==> src/rtl/rf_wb_arbiter_pkg.sv <==
// Shared types and constants for the register-file writeback arbiter.
// Provides rf_wb_pkg: FSM state encoding, default widths, r0 index and a
// saturating counter helper used by the optional statistics block.
`timescale 1ns/1ps
package rf_wb_pkg;

    localparam int DATA_W = 32;
    localparam int ADDR_W = 5;
    localparam logic [ADDR_W-1:0] REG_ZERO = {ADDR_W{1'b0}};

    // IDLE: no lu result waiting, WAIT: lu denied at least once,
    // FORCE: single cycle where the pipeline is stalled and lu is granted.
    typedef enum logic [1:0] {
        IDLE  = 2'd0,
        WAIT  = 2'd1,
        FORCE = 2'd2
    } arb_state_e;

    // Increment that sticks at the all-ones value instead of wrapping.
    function automatic logic [15:0] sat_inc16(input logic [15:0] value);
        if (value == 16'hFFFF) begin
            return value;
        end else begin
            return value + 16'd1;
        end
    endfunction

endpackage

==> src/rtl/rf_wb_arbiter_if.sv <==
// Bus bundle between the execute/writeback stages, the long-latency unit,
// decode hazard logic and the register file write port.
// master = surrounding pipeline, slave = the arbiter.
`timescale 1ns/1ps
interface rf_wb_arbiter_if #(
    parameter int DATA_W = rf_wb_pkg::DATA_W,
    parameter int ADDR_W = rf_wb_pkg::ADDR_W
);
    // pipeline writeback
    logic              pipe_wb_valid;
    logic [ADDR_W-1:0] pipe_wb_rd;
    logic [DATA_W-1:0] pipe_wb_data;
    logic              pipe_stall;
    // long-latency unit issue and result handshake
    logic              lu_issue_valid;
    logic [ADDR_W-1:0] lu_issue_rd;
    logic              lu_res_valid;
    logic [ADDR_W-1:0] lu_res_rd;
    logic [DATA_W-1:0] lu_res_data;
    logic              lu_res_ready;
    // decode hazard query
    logic [ADDR_W-1:0] rs_addr;
    logic [ADDR_W-1:0] rt_addr;
    logic              rs_busy;
    logic              rt_busy;
    // register file write port
    logic              rf_wr_en;
    logic [ADDR_W-1:0] rf_wr_addr;
    logic [DATA_W-1:0] rf_wr_data;

    modport master (
        output pipe_wb_valid, pipe_wb_rd, pipe_wb_data,
        output lu_issue_valid, lu_issue_rd,
        output lu_res_valid, lu_res_rd, lu_res_data,
        output rs_addr, rt_addr,
        input  pipe_stall, lu_res_ready, rs_busy, rt_busy,
        input  rf_wr_en, rf_wr_addr, rf_wr_data
    );

    modport slave (
        input  pipe_wb_valid, pipe_wb_rd, pipe_wb_data,
        input  lu_issue_valid, lu_issue_rd,
        input  lu_res_valid, lu_res_rd, lu_res_data,
        input  rs_addr, rt_addr,
        output pipe_stall, lu_res_ready, rs_busy, rt_busy,
        output rf_wr_en, rf_wr_addr, rf_wr_data
    );

endinterface

==> src/rtl/rf_wb_arbiter_scoreboard.sv <==
// Busy scoreboard for destinations of in-flight long-latency operations.
// A register is marked on issue and released when its result is accepted;
// a same-cycle set and clear of one register leaves it marked. Queries
// bypass the clear happening this cycle because the register file
// forwards the write that is being committed.
`timescale 1ns/1ps
module rf_scoreboard
    import rf_wb_pkg::*;
#(
    parameter int ADDR_W = 5
) (
    input  logic              clock,
    input  logic              reset,
    input  logic              set_en,
    input  logic [ADDR_W-1:0] set_rd,
    input  logic              clr_en,
    input  logic [ADDR_W-1:0] clr_rd,
    input  logic [ADDR_W-1:0] rs_addr,
    input  logic [ADDR_W-1:0] rt_addr,
    output logic              rs_busy,
    output logic              rt_busy
);

    localparam int NREG = 1 << ADDR_W;

    logic [NREG-1:0] busy_r;
    logic [NREG-1:0] set_mask_s;
    logic [NREG-1:0] clr_mask_s;
    logic            rs_clr_s;
    logic            rt_clr_s;

    // Decode the set and clear requests into one-hot masks; r0 is never marked.
    always_comb begin
        set_mask_s = {NREG{1'b0}};
        clr_mask_s = {NREG{1'b0}};
        if (set_en && (set_rd != REG_ZERO[ADDR_W-1:0])) begin
            set_mask_s[set_rd] = 1'b1;
        end else begin
            set_mask_s = {NREG{1'b0}};
        end
        if (clr_en) begin
            clr_mask_s[clr_rd] = 1'b1;
        end else begin
            clr_mask_s = {NREG{1'b0}};
        end
    end

    // Busy vector: clear first, then set, so a simultaneous set wins.
    always_ff @(posedge clock) begin
        if (reset) begin
            busy_r <= {NREG{1'b0}};
        end else begin
            busy_r <= (busy_r & ~clr_mask_s) | set_mask_s;
        end
    end

    // Hazard queries with same-cycle clear bypass, forced low during reset.
    always_comb begin
        rs_clr_s = clr_en && (clr_rd == rs_addr);
        rt_clr_s = clr_en && (clr_rd == rt_addr);
        if (reset) begin
            rs_busy = 1'b0;
            rt_busy = 1'b0;
        end else begin
            rs_busy = busy_r[rs_addr] & ~rs_clr_s;
            rt_busy = busy_r[rt_addr] & ~rt_clr_s;
        end
    end

endmodule

==> src/rtl/rf_wb_arbiter.sv <==
// Register-file write port arbiter between the pipeline writeback stage
// and a long-latency unit (lu). The pipeline normally wins; after
// STARVE_LIMIT consecutive denials the lu gets a one-cycle forced grant
// while the pipeline is stalled. Also tracks lu destinations for RAW
// hazard detection.
// Optional build macro: RF_WB_STATS_EN adds saturating conflict/force
// counters as extra output ports.
`timescale 1ns/1ps
module rf_wb_arbiter #(
    parameter int DATA_W       = 32,
    parameter int ADDR_W       = 5,
    parameter int STARVE_LIMIT = 3
) (
    input  logic           clock,
    input  logic           reset,
    rf_wb_arbiter_if.slave bus
`ifdef RF_WB_STATS_EN
    ,
    output logic [15:0]    conflict_cnt,
    output logic [15:0]    force_cnt
`endif
);

    import rf_wb_pkg::*;

    // Threshold compared against wait_cnt on a denial; 1..15 fits in 4 bits.
    localparam logic [3:0] LIMIT_M1 = 4'(STARVE_LIMIT - 1);

    arb_state_e state_r;
    arb_state_e state_nxt_s;
    logic [3:0] wait_cnt_r;
    logic [3:0] wait_cnt_nxt_s;
    logic       forced_s;
    logic       pipe_grant_s;
    logic       lu_grant_s;
    logic       lu_denied_s;

    // Grant decision: pipe wins unless this is the forced lu cycle.
    always_comb begin
        forced_s     = (state_r == FORCE);
        pipe_grant_s = bus.pipe_wb_valid & ~forced_s;
        lu_grant_s   = bus.lu_res_valid & ~pipe_grant_s;
        lu_denied_s  = bus.lu_res_valid & pipe_grant_s;
    end

    // Next-state and wait counter: count denials, force after the bound.
    always_comb begin
        state_nxt_s    = state_r;
        wait_cnt_nxt_s = wait_cnt_r;
        if (lu_grant_s) begin
            wait_cnt_nxt_s = 4'd0;
        end else if (lu_denied_s && (wait_cnt_r != 4'hF)) begin
            wait_cnt_nxt_s = wait_cnt_r + 4'd1;
        end else begin
            wait_cnt_nxt_s = wait_cnt_r;
        end
        case (state_r)
            IDLE: begin
                // With a limit of one the very first denial already forces.
                if (lu_denied_s) begin
                    if (wait_cnt_r >= LIMIT_M1) begin
                        state_nxt_s = FORCE;
                    end else begin
                        state_nxt_s = WAIT;
                    end
                end else begin
                    state_nxt_s = IDLE;
                end
            end
            WAIT: begin
                if (lu_grant_s) begin
                    state_nxt_s = IDLE;
                end else if (lu_denied_s && (wait_cnt_r >= LIMIT_M1)) begin
                    state_nxt_s = FORCE;
                end else begin
                    state_nxt_s = WAIT;
                end
            end
            FORCE: begin
                state_nxt_s = IDLE;
            end
            default: begin
                state_nxt_s = IDLE;
            end
        endcase
    end

    // State register; reset drops any pending grant or wait history.
    always_ff @(posedge clock) begin
        if (reset) begin
            state_r    <= IDLE;
            wait_cnt_r <= 4'd0;
        end else begin
            state_r    <= state_nxt_s;
            wait_cnt_r <= wait_cnt_nxt_s;
        end
    end

    // Zero-latency write port mux and handshake outputs, all low in reset.
    always_comb begin
        bus.rf_wr_en     = 1'b0;
        bus.rf_wr_addr   = bus.pipe_wb_rd;
        bus.rf_wr_data   = bus.pipe_wb_data;
        bus.lu_res_ready = 1'b0;
        bus.pipe_stall   = 1'b0;
        if (reset) begin
            bus.rf_wr_en     = 1'b0;
            bus.lu_res_ready = 1'b0;
            bus.pipe_stall   = 1'b0;
        end else begin
            bus.lu_res_ready = lu_grant_s;
            bus.pipe_stall   = forced_s;
            if (pipe_grant_s) begin
                bus.rf_wr_en   = (bus.pipe_wb_rd != REG_ZERO[ADDR_W-1:0]);
                bus.rf_wr_addr = bus.pipe_wb_rd;
                bus.rf_wr_data = bus.pipe_wb_data;
            end else if (lu_grant_s) begin
                // r0 writes are dropped but the handshake still completes.
                bus.rf_wr_en   = (bus.lu_res_rd != REG_ZERO[ADDR_W-1:0]);
                bus.rf_wr_addr = bus.lu_res_rd;
                bus.rf_wr_data = bus.lu_res_data;
            end else begin
                bus.rf_wr_en = 1'b0;
            end
        end
    end

    rf_scoreboard #(
        .ADDR_W (ADDR_W)
    ) u_scoreboard (
        .clock   (clock),
        .reset   (reset),
        .set_en  (bus.lu_issue_valid),
        .set_rd  (bus.lu_issue_rd),
        .clr_en  (lu_grant_s),
        .clr_rd  (bus.lu_res_rd),
        .rs_addr (bus.rs_addr),
        .rt_addr (bus.rt_addr),
        .rs_busy (bus.rs_busy),
        .rt_busy (bus.rt_busy)
    );

`ifdef RF_WB_STATS_EN
    logic [15:0] conflict_cnt_r;
    logic [15:0] force_cnt_r;

    // Saturating statistics: denied lu cycles and entries into FORCE.
    always_ff @(posedge clock) begin
        if (reset) begin
            conflict_cnt_r <= 16'd0;
            force_cnt_r    <= 16'd0;
        end else begin
            if (lu_denied_s) begin
                conflict_cnt_r <= sat_inc16(conflict_cnt_r);
            end else begin
                conflict_cnt_r <= conflict_cnt_r;
            end
            if ((state_nxt_s == FORCE) && (state_r != FORCE)) begin
                force_cnt_r <= sat_inc16(force_cnt_r);
            end else begin
                force_cnt_r <= force_cnt_r;
            end
        end
    end

    assign conflict_cnt = conflict_cnt_r;
    assign force_cnt    = force_cnt_r;
`endif

endmodule

==> src/flat_wrapper.sv <==
// flat-port wrapper written by rule: the top's interface ports become plain ports
module rf_wb_arbiter_flat import rf_wb_pkg::*;
#(
    parameter int DATA_W       = 32,
    parameter int ADDR_W       = 5,
    parameter int STARVE_LIMIT = 3
)
  (clock, reset, bus_pipe_wb_valid, bus_pipe_wb_rd, bus_pipe_wb_data, bus_lu_issue_valid, bus_lu_issue_rd, bus_lu_res_valid, bus_lu_res_rd, bus_lu_res_data, bus_rs_addr, bus_rt_addr, bus_pipe_stall, bus_lu_res_ready, bus_rs_busy, bus_rt_busy, bus_rf_wr_en, bus_rf_wr_addr, bus_rf_wr_data);
  rf_wb_arbiter_if #(.DATA_W(DATA_W), .ADDR_W(ADDR_W)) bus_i ();
  input  logic clock;
  input  logic reset;
  input wire logic [$bits(bus_i.pipe_wb_valid)-1:0] bus_pipe_wb_valid;
  input wire logic [$bits(bus_i.pipe_wb_rd)-1:0] bus_pipe_wb_rd;
  input wire logic [$bits(bus_i.pipe_wb_data)-1:0] bus_pipe_wb_data;
  input wire logic [$bits(bus_i.lu_issue_valid)-1:0] bus_lu_issue_valid;
  input wire logic [$bits(bus_i.lu_issue_rd)-1:0] bus_lu_issue_rd;
  input wire logic [$bits(bus_i.lu_res_valid)-1:0] bus_lu_res_valid;
  input wire logic [$bits(bus_i.lu_res_rd)-1:0] bus_lu_res_rd;
  input wire logic [$bits(bus_i.lu_res_data)-1:0] bus_lu_res_data;
  input wire logic [$bits(bus_i.rs_addr)-1:0] bus_rs_addr;
  input wire logic [$bits(bus_i.rt_addr)-1:0] bus_rt_addr;
  output wire logic [$bits(bus_i.pipe_stall)-1:0] bus_pipe_stall;
  output wire logic [$bits(bus_i.lu_res_ready)-1:0] bus_lu_res_ready;
  output wire logic [$bits(bus_i.rs_busy)-1:0] bus_rs_busy;
  output wire logic [$bits(bus_i.rt_busy)-1:0] bus_rt_busy;
  output wire logic [$bits(bus_i.rf_wr_en)-1:0] bus_rf_wr_en;
  output wire logic [$bits(bus_i.rf_wr_addr)-1:0] bus_rf_wr_addr;
  output wire logic [$bits(bus_i.rf_wr_data)-1:0] bus_rf_wr_data;
  assign bus_i.pipe_wb_valid = bus_pipe_wb_valid;
  assign bus_i.pipe_wb_rd = bus_pipe_wb_rd;
  assign bus_i.pipe_wb_data = bus_pipe_wb_data;
  assign bus_i.lu_issue_valid = bus_lu_issue_valid;
  assign bus_i.lu_issue_rd = bus_lu_issue_rd;
  assign bus_i.lu_res_valid = bus_lu_res_valid;
  assign bus_i.lu_res_rd = bus_lu_res_rd;
  assign bus_i.lu_res_data = bus_lu_res_data;
  assign bus_i.rs_addr = bus_rs_addr;
  assign bus_i.rt_addr = bus_rt_addr;
  assign bus_pipe_stall = bus_i.pipe_stall;
  assign bus_lu_res_ready = bus_i.lu_res_ready;
  assign bus_rs_busy = bus_i.rs_busy;
  assign bus_rt_busy = bus_i.rt_busy;
  assign bus_rf_wr_en = bus_i.rf_wr_en;
  assign bus_rf_wr_addr = bus_i.rf_wr_addr;
  assign bus_rf_wr_data = bus_i.rf_wr_data;
  rf_wb_arbiter #(.DATA_W(DATA_W), .ADDR_W(ADDR_W), .STARVE_LIMIT(STARVE_LIMIT)) u_core (.clock(clock), .reset(reset), .bus(bus_i));
endmodule
==> config.mk <==
export PLATFORM = asap7
export DESIGN_NAME = rf_wb_arbiter_flat
export DESIGN_NICKNAME = d
export VERILOG_FILES = /design/src/rtl/rf_wb_arbiter_pkg.sv /design/src/rtl/rf_wb_arbiter_if.sv /design/src/rtl/rf_wb_arbiter_scoreboard.sv /design/src/rtl/rf_wb_arbiter.sv /design/src/flat_wrapper.sv
export SDC_FILE = /design/constraint.sdc
export NUM_CORES = 1
export LEC_CHECK = 0
export ABC_AREA = 0
export BUFFER_PORTS_ARGS = -buffer_cell BUFx4_ASAP7_75t_R
export CAP_MARGIN = 20
export CORE_MARGIN = 1.5
export CORE_UTILIZATION = 47
export CORNER = TC
export DETAILED_ROUTE_END_ITERATION = 10
export GPL_ROUTABILITY_DRIVEN = 0
export PLACE_DENSITY = 0.8
export SYNTH_ARGS = -nofsm -noshare
export SYNTH_HDL_FRONTEND = slang
export SYNTH_HIERARCHICAL = 1
export SYNTH_MINIMUM_KEEP_SIZE = 0
export SYNTH_SLANG_ARGS = --single-unit
==> constraint.sdc <==
# times in ps, capacitances in fF
create_clock -name clock -period 290 [get_ports clock]
set_input_delay 43.5 -clock clock [delete_from_list [all_inputs] [get_ports clock]]
set_output_delay 43.5 -clock clock [all_outputs]
set_load 5 [all_outputs]
==> asap7_excerpts/config.mk <==
# From asap7/config.mk (excerpt)
# The design's config.mk overrides what is set with ?=.
export DONT_USE_CELLS          = *x1p*_ASAP7* *xp*_ASAP7*
export DONT_USE_CELLS          += SDF* ICG*
export PLACE_DENSITY ?= 0.60
export MIN_ROUTING_LAYER       ?= M2
export MIN_CLK_ROUTING_LAYER   ?= M4
export MAX_ROUTING_LAYER       ?= M7
==> asap7_excerpts/tech.lef <==
# From asap7/lef/asap7_tech_1x_201209.lef (excerpt)
LAYER M2
  TYPE ROUTING ;
  DIRECTION HORIZONTAL ;
  WIDTH 0.018 ;
  PITCH 0.045 0.036 ;
END M2
LAYER M3
  TYPE ROUTING ;
  DIRECTION VERTICAL ;
  PITCH 0.036 ;
  WIDTH 0.018 ;
END M3
LAYER M4
  TYPE ROUTING ;
  DIRECTION HORIZONTAL ;
  PITCH 0.048 ;
  WIDTH 0.024 ;
END M4
LAYER M5
  TYPE ROUTING ;
  DIRECTION VERTICAL ;
  PITCH 0.048 ;
  WIDTH 0.024 ;
END M5
LAYER M6
  TYPE ROUTING ;
  DIRECTION HORIZONTAL ;
  PITCH 0.064 ;
  WIDTH 0.032 ;
END M6
LAYER M7
  TYPE ROUTING ;
  DIRECTION VERTICAL ;
  PITCH 0.064 ;
  WIDTH 0.032 ;
  TYPE ROUTING ;
  DIRECTION VERTICAL ;
END M7
# From asap7/lef/asap7sc7p5t_28_R_1x_220121a.lef (excerpt)
SITE asap7sc7p5t
  CLASS CORE ;
  SIZE 0.054 BY 0.270 ;
END asap7sc7p5t
==> asap7_excerpts/setRC.tcl <==
# From asap7/setRC.tcl (excerpt)
# Resistance in kohm and capacitance in fF, per um of wire. Final timing uses extracted values instead.
set_layer_rc -layer M2 -resistance 4.62311E-02 -capacitance 1.84542E-01
set_layer_rc -layer M3 -resistance 3.63251E-02 -capacitance 1.53955E-01
set_layer_rc -layer M4 -resistance 2.03083E-02 -capacitance 1.89434E-01
set_layer_rc -layer M5 -resistance 1.93005E-02 -capacitance 1.71593E-01
set_layer_rc -layer M6 -resistance 1.18619E-02 -capacitance 1.76146E-01
set_layer_rc -layer M7 -resistance 1.25311E-02 -capacitance 1.47030E-01
set_wire_rc -signal -resistance 3.23151E-02 -capacitance 1.73323E-01
set_wire_rc -clock -resistance 5.13971E-02 -capacitance 1.44549E-01
==> asap7_excerpts/cells.lib <==
/* Parts of the Liberty data used for synthesis and timing (excerpt, values as in the source).
   Cells: for some kinds of gate, the type with the most instances after synthesis (run 1). It also
   covers part of the worst setup path after synthesis (run 1). Some of that path's arcs have their
   delay table, with only the index points near the path's slews and loads. Where several tables fit
   an arc's edges, the slowest sets its delay; tables that set no delay on this path are left out.
   All files have the units and conditions of the first. Everything else is left out. */
/* asap7/lib/NLDM/asap7sc7p5t_AO_RVT_TT_nldm_211120.lib.gz */
library (asap7sc7p5t_AO_RVT_TT_nldm_211120) {
  delay_model : table_lookup;
  capacitive_load_unit (1,ff);
  leakage_power_unit : "1pW";
  time_unit : "1ps";
  voltage_unit : "1V";
  nom_temperature : 25;
  nom_voltage : 0.7;
  operating_conditions (PVT_0P7V_25C) {
    process : 1;
    temperature : 25;
    voltage : 0.7;
  }
  lu_table_template (delay_template_7x7_x1) {
    variable_1 : input_net_transition;
    variable_2 : total_output_net_capacitance;
  }
  cell (AO21x1_ASAP7_75t_R) {
    area : 0.08748;
    leakage_power () {
      value : 121.333;
    }
    pin (Y) {
      direction : output;
      function : "(A1 * A2) + (B)";
      timing () {
        related_pin : "A1";
        timing_sense : positive_unate;
        timing_type : combinational;
        cell_rise (delay_template_7x7_x1) {
          index_1 ("5, 10, 20");
          index_2 ("0.72, 1.44, 2.88");
          values ( \
            "16.8285, 20.1315, 26.1334", \
            "17.9467, 21.2481, 27.2445", \
            "20.0007, 23.3056, 29.3142" \
          );
        }
      }
    }
    pin (A1) {
      direction : input;
      capacitance : 0.556025;
    }
    pin (A2) {
      direction : input;
      capacitance : 0.57002;
    }
    pin (B) {
      direction : input;
      capacitance : 0.570737;
    }
  }
}
/* asap7/lib/NLDM/asap7sc7p5t_INVBUF_RVT_TT_nldm_220122.lib.gz */
library (asap7sc7p5t_INVBUF_RVT_TT_nldm_211120) {
  lu_table_template (delay_template_7x7_x1) {
    variable_1 : input_net_transition;
    variable_2 : total_output_net_capacitance;
  }
  cell (BUFx3_ASAP7_75t_R) {
    area : 0.08748;
    pin (Y) {
      direction : output;
      function : "A";
      timing () {
        related_pin : "A";
        timing_sense : positive_unate;
        timing_type : combinational;
        cell_rise (delay_template_7x7_x1) {
          index_1 ("20, 40, 80");
          index_2 ("5.76, 11.52");
          values ( \
            "26.961, 34.7612", \
            "32.3295, 40.228", \
            "39.5581, 47.4627" \
          );
        }
      }
    }
    pin (A) {
      direction : input;
      capacitance : 0.62959;
    }
  }
}
/* asap7/lib/NLDM/asap7sc7p5t_OA_RVT_TT_nldm_211120.lib.gz */
library (asap7sc7p5t_OA_RVT_TT_nldm_211120) {
  lu_table_template (delay_template_7x7_x1) {
    variable_1 : input_net_transition;
    variable_2 : total_output_net_capacitance;
  }
  cell (OA21x2_ASAP7_75t_R) {
    area : 0.10206;
    pin (Y) {
      direction : output;
      function : "(A1 * B) + (A2 * B)";
      timing () {
        related_pin : "B";
        timing_sense : positive_unate;
        timing_type : combinational;
        when : "(A1 * !A2)";
        cell_rise (delay_template_7x7_x1) {
          index_1 ("5, 10, 20, 40");
          index_2 ("1.44, 2.88, 5.76");
          values ( \
            "21.7928, 25.4705, 31.8497", \
            "22.9436, 26.6196, 33.0126", \
            "25.2324, 28.9025, 35.2839", \
            "29.2952, 33.0099, 39.4472" \
          );
        }
      }
    }
    pin (A1) {
      direction : input;
      capacitance : 0.554684;
    }
    pin (A2) {
      direction : input;
      capacitance : 0.584891;
    }
    pin (B) {
      direction : input;
      capacitance : 0.572654;
    }
  }
}
/* asap7/lib/NLDM/asap7sc7p5t_SEQ_RVT_TT_nldm_220123.lib */
library (asap7sc7p5t_SEQ_RVT_TT_nldm_220123) {
  lu_table_template (delay_template_7x7) {
    variable_1 : input_net_transition;
    variable_2 : total_output_net_capacitance;
  }
  cell (DFFHQNx1_ASAP7_75t_R) {
    area : 0.2916;
    leakage_power () {
      value : 229.737;
    }
    pin (QN) {
      direction : output;
      function : "IQN";
      timing () {
        related_pin : "CLK";
        timing_sense : non_unate;
        timing_type : rising_edge;
        cell_rise (delay_template_7x7) {
          index_1 ("5, 10");
          index_2 ("2.88, 5.76");
          values ( \
            "59.6949, 73.0025", \
            "61.4278, 74.7336" \
          );
        }
      }
    }
    pin (CLK) {
      direction : input;
      capacitance : 0.474736;
    }
    pin (D) {
      direction : input;
      capacitance : 0.558822;
    }
    ff (IQN,IQNN) {
      clocked_on : "CLK";
      next_state : "!D";
    }
  }
}
/* asap7/lib/NLDM/asap7sc7p5t_SIMPLE_RVT_TT_nldm_211120.lib.gz */
library (asap7sc7p5t_SIMPLE_RVT_TT_nldm_211120) {
  lu_table_template (delay_template_7x7_x1) {
    variable_1 : input_net_transition;
    variable_2 : total_output_net_capacitance;
  }
  cell (AND3x1_ASAP7_75t_R) {
    area : 0.08748;
    leakage_power () {
      value : 100.76;
    }
    pin (Y) {
      direction : output;
      function : "(A * B * C)";
    }
    pin (A) {
      direction : input;
      capacitance : 0.589755;
    }
    pin (B) {
      direction : input;
      capacitance : 0.553015;
    }
    pin (C) {
      direction : input;
      capacitance : 0.55229;
    }
  }
  cell (NAND2x1_ASAP7_75t_R) {
    area : 0.08748;
    pin (Y) {
      direction : output;
      function : "(!A) + (!B)";
      timing () {
        related_pin : "B";
        timing_sense : negative_unate;
        timing_type : combinational;
        cell_fall (delay_template_7x7_x1) {
          index_1 ("10, 20, 40");
          index_2 ("1.44, 2.88");
          values ( \
            "10.2745, 14.4145", \
            "13.1088, 17.7457", \
            "16.8992, 23.1671" \
          );
        }
      }
    }
    pin (A) {
      direction : input;
      capacitance : 0.990183;
    }
    pin (B) {
      direction : input;
      capacitance : 0.990331;
    }
  }
}
Cells and area after synthesis (run 1), for the excerpt's cell types

Cells by type:

| cell type                     | number | area (sq um) |
|---|---|---|
| AO21x1                        | 74     | 6.474 |
| AND3x1                        | 53     | 4.636 |
| DFFHQNx1                      | 38     | 11.081 |
| OA21x2                        | 32     | 3.266 |
| NAND2x1                       | 7      | 0.612 |
| BUFx3                         | 6      | 0.525 |
| types not in the excerpt (27) | 216    | 21.506 |
| total                         | 426    | 48.099 |

Cell delays on the worst setup path before layout (run 1)

Ideal clock, no wire load.

Kind: register to output
Clock arrival at the launching flip-flop: 0.0 ps

Arc by arc:

| cell type | arc     | edge in and out | input slew (ps) | load capacitance (fF) | arc delay (ps) | output arrival (ps) |
|---|---|---|---|---|---|---|
| DFFHQNx1  | CLK->QN | rise->rise      | 0.0             | 3.37                  | 60.2           | 60.2 |
| INVx2     | A->Y    | rise->fall      | 41.2            | 1.47                  | 12.8           | 73.0 |
| OAI21x1   | A2->Y   | fall->rise      | 13.9            | 3.32                  | 22.9           | 96.0 |
| BUFx3     | A->Y    | rise->rise      | 40.8            | 6.03                  | 32.9           | 128.8 |
| NAND2x1   | B->Y    | rise->fall      | 22.4            | 1.70                  | 14.4           | 143.3 |
| INVx1     | A->Y    | fall->rise      | 17.1            | 3.52                  | 22.6           | 165.9 |
| OA21x2    | B->Y    | rise->rise      | 34.0            | 0.57                  | 25.9           | 191.7 |
| OA21x2    | B->Y    | rise->rise      | 9.0             | 0.56                  | 20.5           | 212.2 |
| AO21x1    | A1->Y   | rise->rise      | 8.6             | 1.13                  | 19.5           | 231.7 |
| AOI21x1   | B->Y    | rise->fall      | 14.5            | 5.00                  | 20.7           | 252.4 |

Arrival: 252.4 ps
Required time: 246.5 ps
Setup slack: -5.9 ps

==> flow_metrics.tcl, run 1 <==
set metrics [dict create \
    synth_top_area_cell "DFFHQNx1" \
    hpwl_mm 1.21 \
    routed-wl-m4_um 185 \
    cts_root_buf "BUFx2" \
    place_area_um2 62.4 \
    antenna_cells 0 \
    core-area_um2 101 \
    grt_use_total_pct 10.3 \
    top_layer_used "M5" \
    pin_count 136 \
    pwr-share-comb_pct 43.7 \
    synthArstFlopShare_pct 0 \
    synthTopCellsByArea "DFFHQNx1 (23%), AO21x1 (13%), AND3x1 (9.6%)" \
    final_area_um2 66.0 \
    fin_hold_ws_ps 20.2 \
    yosys.area.top_type_share_pct 23.0 \
    synthCells 426 \
    syn_area_per_cell_um2 0.113 \
    synth_most_common_cell "AO21x1" \
    clockPowerShare_pct 21.1 \
    die_h_um 13.1 \
    placementRows 37 \
    start_util_pct 47.7 \
    worst_setup_path_end_kind "primary output" \
    setup_viol 40 \
    drt-m2-wl_um 610 \
    worst_pin_slew_ps 134 \
    wl_mm 1.52 \
    drc 0 \
    viasPerCell 7.40 \
    max_stage_delay_ps 63 \
    synth_common_cells "AO21x1 (74), AND3x1 (53), DFFHQNx1 (38), AND2x2 (33), NOR2x1 (33)" \
    grt_pass1_vias 4060 \
    cts_htree_levels 2 \
    clockBufferDepth 2 \
    switching_share_pct 30.9 \
    yosysWarnings 34 \
    fillCellCount 538 \
    finClkSkew_ps 4.72 \
    overflow 0 \
    final_max_slew_viol_count 0 \
    cts_buffers 5 \
    crit_path_frequent_cell "BUFx6f" \
    p_seq_share_pct 35.2 \
    clkTransAtPathRegs_ps 34 \
    cpMaxStageDelayCell "DFFHQNx1" \
    clock_latency_ps 52 \
    cts_tree "done" \
    drive_above_1_share_pct 50.1 \
    p_per_area_mw_per_mm2 6870 \
    crit_path_cell_trace "INVx2 > OAI21x1 > BUFx6f > NAND2x2 > BUFx12f > INVx5 > AO32x1 > BUFx6f" \
    nets 653 \
    cts_sinks 38 \
    grt_pass1_wl_mm 2.31 \
    vias 4686 \
    netlist_area_um2 48.1 \
    hold_violations 0 \
    setup_slack_ps -31.6 \
    seq_area_frac_synth_pct 23.0 \
    synth_nets 520 \
    crit_family "buffers and inverters" \
    required_ps 247 \
    drv_cap 0 \
    max_freq_mhz 3110 \
    synth.distinct_cells 33 \
    leakage_uw 0.0642 \
    p_switching_uw 140 \
    hold_class "input port to register" \
    period_share_pct 111 \
    synth_seq_cells 38 \
    status "finished with violations" \
    drt-initial-drc-count 107 \
    worst-path-buf-inv 5 \
    cp.arrival_ps 278 \
    wl_per_cell_um 2.41 \
    path_max_fanout 5 \
    ant_nets 0 \
    io_buffers 135 \
    drt_pass1_iterations 4 \
    die_w_um 13.1 \
    grt_max_degree 36 \
    rsz0062_at_grt "yes" \
    synth_top_flop_cell "DFFHQNx1" \
    violations "setup timing" \
    period_minus_slack_ps 322 \
    hold_buffers 0 \
    area_delta_synth_final_pct 37.1 \
    p_int_uw 313 \
    crit_type "register to primary output" \
    crit_path_start_kind "register" \
    relSlewSlack_pct 58.1 \
    peakVddDrop_mv 2.76 \
    wl_m3_um 674 \
    die_area_um2 172 \
]
## kinds of logic (layout without fill, tap and decap cells)
logic type	count (synthesis)	after routing	synth area share, %
AOI/OAI and AO/OA	172	172	36.5
and+or+nand+nor	160	160	30.0
buffers and inverters	50	183	8.43
DFF	38	38	23.0
xor gates and xnor gates	6	6	2.00
## power by group through the flow
stage                     registers, µW  clock network (µW)  logic, µW
after global placement              166                   0        179
after floorplan                     166                   0        114
final                               159                95.7        198
after detailed placement            166                   0        180
after global routing                159                 102        204
after CTS                           159                96.3        195
## state kept, by name, indices dropped and copies added (netlist names)
| signal | count |
|---|---|
| u_core/wait_cnt_r | 4 |
| u_core/u_scoreboard/busy_r | 32 |
| u_core/state_r | 2 |
## final timing paths
path                                               endpoint                                startpoint  slack (ps)  depth (start not counted)
hold reg to reg    u_core/u_scoreboard/busy_r[0]$_SDFF_PP0_  u_core/u_scoreboard/busy_r[0]$_SDFF_PP0_          61                          1
hold / removal            u_core/wait_cnt_r[1]$_SDFFE_PP0P_                                     reset          20                          3
setup / recovery                               bus_rf_wr_en              u_core/state_r[0]$_SDFF_PP0_         -32                          8
setup reg to reg  u_core/u_scoreboard/busy_r[23]$_SDFF_PP0_              u_core/state_r[0]$_SDFF_PP0_          26                          9
## cell type report
class / count / area [µm²] / share of cell area (%)
clock buffer: 7 / 0.773 / 1.17
inverter: 26 / 1.31 / 1.99
multi-input combinational: 338 / 33.0 / 50.1
sequential: 38 / 11.1 / 16.8
tap: 74 / 2.16 / 3.27
timing repair buffer: 150 / 17.6 / 26.7
## worst reg2reg max path, stage delays in order, from the launching register on
cell and delay (ps):
DFFHQNx1 63, INVx2 12, OAI21x1 19, NAND2x1 17, INVx2 14, BUFx3 22, AND3x1 50, AO21x1 27
OA21x2 23, NOR2x1 10
## layer usage
layer | global-route usage [%] | vias up
M4 | 3.53 | 62
M1 | - | 1792
M6 | 0 | 0
M2 | 25.3 | 2420
M3 | 18.8 | 412
M7 | 0 | -
M5 | 2.50 | 0
## stage by stage
stage / util [%] / power [µW] / TNS [ps] / std cells / worst slack [ps]
6_report: 65.4 / 453 / -1011 / 633 / -31.6
5_1_grt: 65.4 / 465 / -1303 / 633 / -40.6
4_1_cts: 65.1 / 451 / -892 / 632 / -30.8
3_5_place_dp: 61.9 / 347 / 0 / 619 / 3.53
3_3_place_gp: 61.9 / 345 / 0 / 619 / 7.63
2_1_floorplan: - / 280 / 0 / 426 / 0.352
## what timing repair did
item,in CTS,in global routing
cloned,3,1
resized for setup,84,11
endpoints found under the setup margin,41,41
pin swaps,16,17
setup buffers,3,0
## cell usage in the layout, fill, tap and decap left out, types with 9 or more instances in the layout
| master | instances |
|---|---|
| AND3x1 | 53 |
| AO21x2 | 30 |
| DFFHQNx1 | 38 |
| OA21x2 | 32 |
| AO22x1 | 16 |
| AND2x2 | 33 |
| BUFx4 | 94 |
| NOR2x1 | 33 |
| BUFx6f | 44 |
| AO21x1 | 74 |
| OR3x1 | 13 |
| BUFx3 | 9 |
| INVx1 | 20 |
Note: power is estimated with default switching activity, not from simulation.
==> inputs of run 2 (changes only) <==
- ABC_AREA: 0 -> 1
- CORE_UTILIZATION: 47 -> 50
- PLACE_DENSITY: 0.8 -> 0.81
==> flow_metrics.tcl, run 2 <==
set metrics [dict create \
    synth_common_cells "OAI21x1 (79), INVx1 (72), AO21x1 (49), AOI21x1 (49), NAND2x1 (47)" \
    area_delta_synth_final_pct 28.2 \
    drc 0 \
    fin_util_pct 65.2 \
    core-area_um2 124 \
    min_path_cells 4 \
    synth_nets 610 \
    grt_max_degree 33 \
    period_share_pct 117 \
    hold_class "input port to register" \
    pin_count 136 \
    drv_cap 0 \
    die_h_um 14.2 \
    die_w_um 14.2 \
    synth_top_area_cell "DFFHQNx1" \
    worst_setup_path_end_kind "primary output" \
    grt_pass1_wl_mm 2.52 \
    p_per_area_mw_per_mm2 5920 \
    final.setup.tns_ps -1846 \
    cp.arrival_ps 297 \
    final_common_cell "BUFx4" \
    leakage_uw 0.0714 \
    drt-initial-drc-count 122 \
    setup_viol 40 \
    reg_top3 "u_core/u_scoreboard/busy_r (32), u_core/wait_cnt_r (4), u_core/state_r (2)" \
    clockBufferDepth 2 \
    synth_top_flop_cell "DFFHQNx1" \
    reg2reg_to "u_core/u_scoreboard/busy_r[28]$_SDFF_PP0_" \
    final_area_um2 81.1 \
    regMostFlops "u_core/u_scoreboard/busy_r" \
    overflow 0 \
    wl_per_cell_um 2.20 \
    max_freq_mhz 2940 \
    crit_type "register to primary output" \
    peakVddDrop_mv 2.97 \
    netlist_area_um2 63.3 \
    status "finished with violations" \
    setup_slack_ps -50.5 \
    crit_path_start_kind "register" \
    rsz0062_at_grt "yes" \
    grt_pass1_vias 4754 \
    relSlewSlack_pct 49.2 \
    violations "setup timing" \
    worst_pin_slew_ps 162 \
    cts_root_buf "BUFx4" \
    placementRows 41 \
    synth_most_common_cell "OAI21x1" \
    cts_htree_levels 2 \
    period_minus_slack_ps 340 \
    cts_sinks 38 \
    seq_area_frac_synth_pct 17.5 \
    nets 751 \
    r2r_cells 7 \
    synth.distinct_cells 30 \
    start_util_pct 50.9 \
    finClkSkew_ps 2.55 \
    place_area_um2 77.4 \
    synthTopCellsByArea "DFFHQNx1 (18%), OAI21x1 (15%), NAND3x2 (13%)" \
    path_max_fanout 6 \
    viasPerCell 6.88 \
    cts_tree "done" \
    io_buffers 135 \
    drt_pass1_iterations 4 \
    r2r_start "u_core/state_r[1]$_SDFF_PP0_" \
    grt_use_total_pct 9.81 \
    fin_hold_ws_ps 32.7 \
    min_from "bus_pipe_wb_valid" \
    drive_above_1_share_pct 37.7 \
    min_to "u_core/wait_cnt_r[3]$_SDFFE_PP0P_" \
    hold_buffers 0 \
    wl_mm 1.63 \
    die_area_um2 203 \
    antenna_cells 0 \
    final_cell_mix "BUFx4 (108), OAI21x1 (79), INVx1 (72)" \
    vias 5093 \
    syn_area_per_cell_um2 0.123 \
    clkTransAtPathRegs_ps 24 \
    yosys.area.top_type_share_pct 17.5 \
    cts_buffers 5 \
    reg2reg_slack_ps 50 \
    largest_register_ffs 32 \
    synth_seq_cells 38 \
    ant_nets 0 \
    required_ps 247 \
    clock_latency_ps 55 \
    synthArstFlopShare_pct 0 \
    hold_violations 0 \
    hpwl_mm 1.32 \
    synthCells 516 \
    final_max_slew_viol_count 0 \
    yosysWarnings 34 \
    fillCellCount 586 \
]
==> run 2: changes by cell type after synthesis, sizes merged, moves of 8 or more <==
cell / change
OAI21: +76
INV: +56
AO21: -55
AOI21: +43
NAND2: +41
NAND3: +38
OA21: -28
AND3: -25
AND2: -21
AO22: -16
OR3: -10
BUF: +8
==> run 2: repair_timing <==
item / 4_1_cts / 5_1_grt
gates resized for setup: 87 / 3
cloned: 6 / 0
pin swaps: 9 / 5
endpoints found under the setup margin: 41 / 41
setup buffers: 3 / 1
==> run 2: cell families (layout without fill, tap and decap cells) <==
| logic type | after synthesis | in the layout | synth area share [%] |
|---|---|---|---|
| buffers and inverters | 114 | 256 | 13.3 |
| AND/OR/NAND/NOR | 166 | 166 | 33.8 |
| AO/OA/AOI/OAI | 193 | 193 | 34.1 |
| XOR/XNOR | 5 | 5 | 1.27 |
| flip-flops | 38 | 38 | 17.5 |
==> run 2: worst max path at each step <==
stage | startpoint | to | cells after the start
after floorplan | u_core/state_r[1]$_SDFF_PP0_ | bus_rt_busy | 11
after global placement | bus_pipe_wb_valid | bus_rf_wr_data[15] | 9
after detailed placement | bus_pipe_wb_valid | bus_rf_wr_data[22] | 9
after CTS | u_core/state_r[1]$_SDFF_PP0_ | bus_rf_wr_addr[2] | 10
after global routing | u_core/state_r[1]$_SDFF_PP0_ | bus_rf_wr_addr[4] | 9
final | u_core/state_r[1]$_SDFF_PP0_ | bus_rf_wr_data[7] | 9
==> run 2: through the flow <==
step / total power [µW] / worst slack, ps / cells
after floorplan: 310 / -38.8 / 516
after global placement: 377 / 2.73 / 724
after detailed placement: 379 / 0.520 / 724
after CTS: 481 / -51.0 / 741
after global routing: 495 / -60.7 / 740
final: 480 / -50.5 / 740
==> run 2: per-layer routing <==
metal | vias up | track usage [%] | routed length, µm
M1 | 1964 | - | -
M2 | 2704 | 22.3 | 609
M3 | 337 | 20.0 | 780
M4 | 88 | 2.38 | 157
M5 | 0 | 2.98 | 78
M6 | 0 | 0 | 0
M7 | - | 0 | 0
==> run 2: final cells by class <==
class                   instances  area (µm²)  area share [%]
clock inverters                 3       0.248           0.306
repair buffers                160        18.3            22.5
repair inverters                6       0.831            1.02
inverters                      82        3.91            4.82
well taps                      82        2.39            2.95
flip-flops and latches         38        11.1            13.7
multi-input cells             364        43.9            54.1
clock buffers                   5       0.510           0.629
==> run 2: where the power goes <==
group,internal (µW),total (µW),switching (µW)
combinational,101,229,127
clock,36.3,91.8,55.5
sequential,157,160,2.42
total,295,480,185
==> run 2: critical path, cell delays in order, from the launching register on <==
cell      delay, ps
DFFHQNx1         60
INVx2            12
AOI21x1          21
NOR2x2           19
BUFx6f           25
NAND2x2          18
BUFx12f          30
INVx8            12
OAI21x1          15
BUFx6f           22
==> inputs of run 3 (changes only) <==
- CELL_PAD_IN_SITES_DETAIL_PLACEMENT: default -> 1
- CELL_PAD_IN_SITES_GLOBAL_PLACEMENT: default -> 1
- CORE_MARGIN: 1.5 -> default
- CORE_UTILIZATION: 50 -> 38
- GPL_ROUTABILITY_DRIVEN: 0 -> default
==> flow_metrics.tcl, run 3 (synthesized netlist as in run 2, its figures left out) <==
set metrics [dict create \
    setup_viol 41 \
    vias 5039 \
    reg_top3 "u_core/u_scoreboard/busy_r (32), u_core/wait_cnt_r (4), u_core/state_r (2)" \
    drv_cap 0 \
    final_common_cell "BUFx4" \
    cts_buffers 5 \
    hold_violations 0 \
    cts_sinks 38 \
    peakVddDrop_mv 2.09 \
    start_util_pct 38.8 \
    final_max_slew_viol_count 0 \
    antenna_cells 0 \
    largest_register_ffs 32 \
    drt_pass1_iterations 3 \
    reg2reg_slack_ps 18 \
    hpwl_mm 1.39 \
    fillCellCount 1134 \
    area_delta_synth_final_pct 29.5 \
    required_ps 247 \
    wl_per_cell_um 2.24 \
    drive_above_1_share_pct 38.1 \
    clkTransAtPathRegs_ps 22 \
    worst_pin_slew_ps 146 \
    relSlewSlack_pct 54.5 \
    wl_mm 1.68 \
    final_cell_mix "BUFx4 (113), OAI21x1 (79), INVx1 (72)" \
    grt_max_degree 33 \
    crit_path_cell_trace "INVx2 > AOI21x1 > NOR2x2 > BUFx6f > NAND3x1 > OAI21x1 > BUFx4" \
    r2r_start "u_core/state_r[1]$_SDFF_PP0_" \
    die_w_um 14.9 \
    clock_latency_ps 55 \
    grt_pass1_vias 5087 \
    max_freq_mhz 2910 \
    pin_count 136 \
    cts_root_buf "BUFx4" \
    r2r_cells 8 \
    period_minus_slack_ps 344 \
    cp.arrival_ps 301 \
    hold_class "input port to register" \
    path_max_fanout 13 \
    regMostFlops "u_core/u_scoreboard/busy_r" \
    overflow 0 \
    p_per_area_mw_per_mm2 6130 \
    worst_setup_path_end_kind "primary output" \
    cp-startpoint "u_core/state_r[1]$_SDFF_PP0_" \
    reg2reg_to "u_core/u_scoreboard/busy_r[20]$_SDFF_PP0_" \
    crit_type "register to primary output" \
    rsz0062_at_grt "yes" \
    cts_htree_levels 2 \
    critPathCapture "bus_rf_wr_data[1]" \
    setup_slack_ps -54.0 \
    fin_util_pct 50.3 \
    max_stage_delay_ps 60 \
    finalNonFillerCells 751 \
    drt-initial-drc-count 63 \
    nets 750 \
    core-area_um2 163 \
    cpMaxStageDelayCell "DFFHQNx1" \
    placementRows 47 \
    multi_input_area_um2 44.2 \
    hold_buffers 0 \
    drc 0 \
    io_buffers 135 \
    die_h_um 14.9 \
    ant_nets 0 \
    cp_num_cells 7 \
    grt_use_total_pct 9.17 \
    crit_family "buffers and inverters" \
    leakage_uw 0.0721 \
    status "finished with violations" \
    gp_congestion 0.592 \
    crit_path_start_kind "register" \
    grt_pass1_wl_mm 2.67 \
    placed_cells 734 \
    final-seq-area_um2 11.1 \
    clockBufferDepth 2 \
    viasPerCell 6.71 \
    finClkSkew_ps 2.94 \
    die_area_um2 222 \
    violations "setup timing" \
    period_share_pct 119 \
    cts_tree "done" \
    worst-path-buf-inv 3 \
]
## run 3: cell count changes in the layout (fill, tap and decap cells not counted), moves of 2 or more
cell and change:
BUFx4 +5, BUFx3 -2, INVx8 -3, NAND3x2 +2, BUFx10 +2, NAND3x1 -2, INVx5 -2
## run 3: cell type report
type | count | area share (%)
clock buffer | 7 | 1.12
timing repair inverter | 2 | 0.356
multi-input combinational | 364 | 53.9
clock inverter | 1 | 0.0889
inverter | 82 | 4.77
timing repair buffer | 163 | 22.9
tap | 94 | 3.34
sequential | 38 | 13.5
## run 3: how the worst min path moves through the flow
| stage | from | end | slack (ps) | cells past startpoint |
|---|---|---|---|---|
| 2_1_floorplan | u_core/u_scoreboard/busy_r[0]$_SDFF_PP0_ | u_core/u_scoreboard/busy_r[0]$_SDFF_PP0_ | 55 | 1 |
| 3_3_place_gp | u_core/u_scoreboard/busy_r[0]$_SDFF_PP0_ | u_core/u_scoreboard/busy_r[0]$_SDFF_PP0_ | 61 | 1 |
| 3_5_place_dp | u_core/u_scoreboard/busy_r[0]$_SDFF_PP0_ | u_core/u_scoreboard/busy_r[0]$_SDFF_PP0_ | 61 | 1 |
| 4_1_cts | bus_lu_res_valid | u_core/wait_cnt_r[3]$_SDFFE_PP0P_ | 38 | 3 |
| 5_1_grt | bus_lu_res_valid | u_core/wait_cnt_r[2]$_SDFFE_PP0P_ | 39 | 3 |
| 6_report | bus_lu_res_valid | u_core/wait_cnt_r[3]$_SDFFE_PP0P_ | 38 | 3 |
## run 3: worst register-to-register path: stages, from the launching register on
cell	delay (ps)
DFFHQNx1	60
INVx2	12
AOI21x1	21
NOR2x2	28
BUFx3	27
BUFx3	20
AND3x1	38
AO21x1	38
AOI21x1	12
## run 3: routing by layer
layer	vias to the layer above	GRT usage, %	share of wire [%]	routed length [µm]
M1	1964	-	-	-
M2	2722	20.1	37	621
M3	249	19.1	51	857
M4	104	1.58	5.8	97
M5	0	3.63	6.3	106
M6	0	0	0	0
M7	-	0	0	0
## run 3: report_power, final
| group | internal (µW) | total [µW] | leakage [µW] | switching, µW |
|---|---|---|---|---|
| logic | 102 | 230 | 0.0624 | 128 |
| registers | 157 | 160 | 0.00834 | 2.38 |
| clock network | 61.3 | 113 | 0.00129 | 51.6 |
| total | 321 | 503 | 0.0721 | 182 |
## run 3: through the flow
| step | TNS [ps] | setup WS, ps | hold WS, ps | area (µm²) | total power [µW] |
|---|---|---|---|---|---|
| 2_1_floorplan | -77.5 | -38.8 | 55.1 | 63.3 | 310 |
| 3_3_place_gp | -154 | -11.8 | 60.5 | 77.5 | 377 |
| 3_5_place_dp | -237 | -14.7 | 60.7 | 77.5 | 380 |
| 4_1_cts | -1743 | -54.4 | 38.2 | 80.7 | 498 |
| 5_1_grt | -2186 | -64.0 | 38.9 | 82.0 | 517 |
| 6_report | -1718 | -54.0 | 38.4 | 82.0 | 503 |
## run 3: repair_timing
| action | CTS | global route |
|---|---|---|
| setup endpoints to repair | 41 | 41 |
| resized for setup | 59 | 28 |
| pin swaps | 8 | 5 |
| setup buffers | 4 | 3 |
| gates cloned | 2 | 0 |
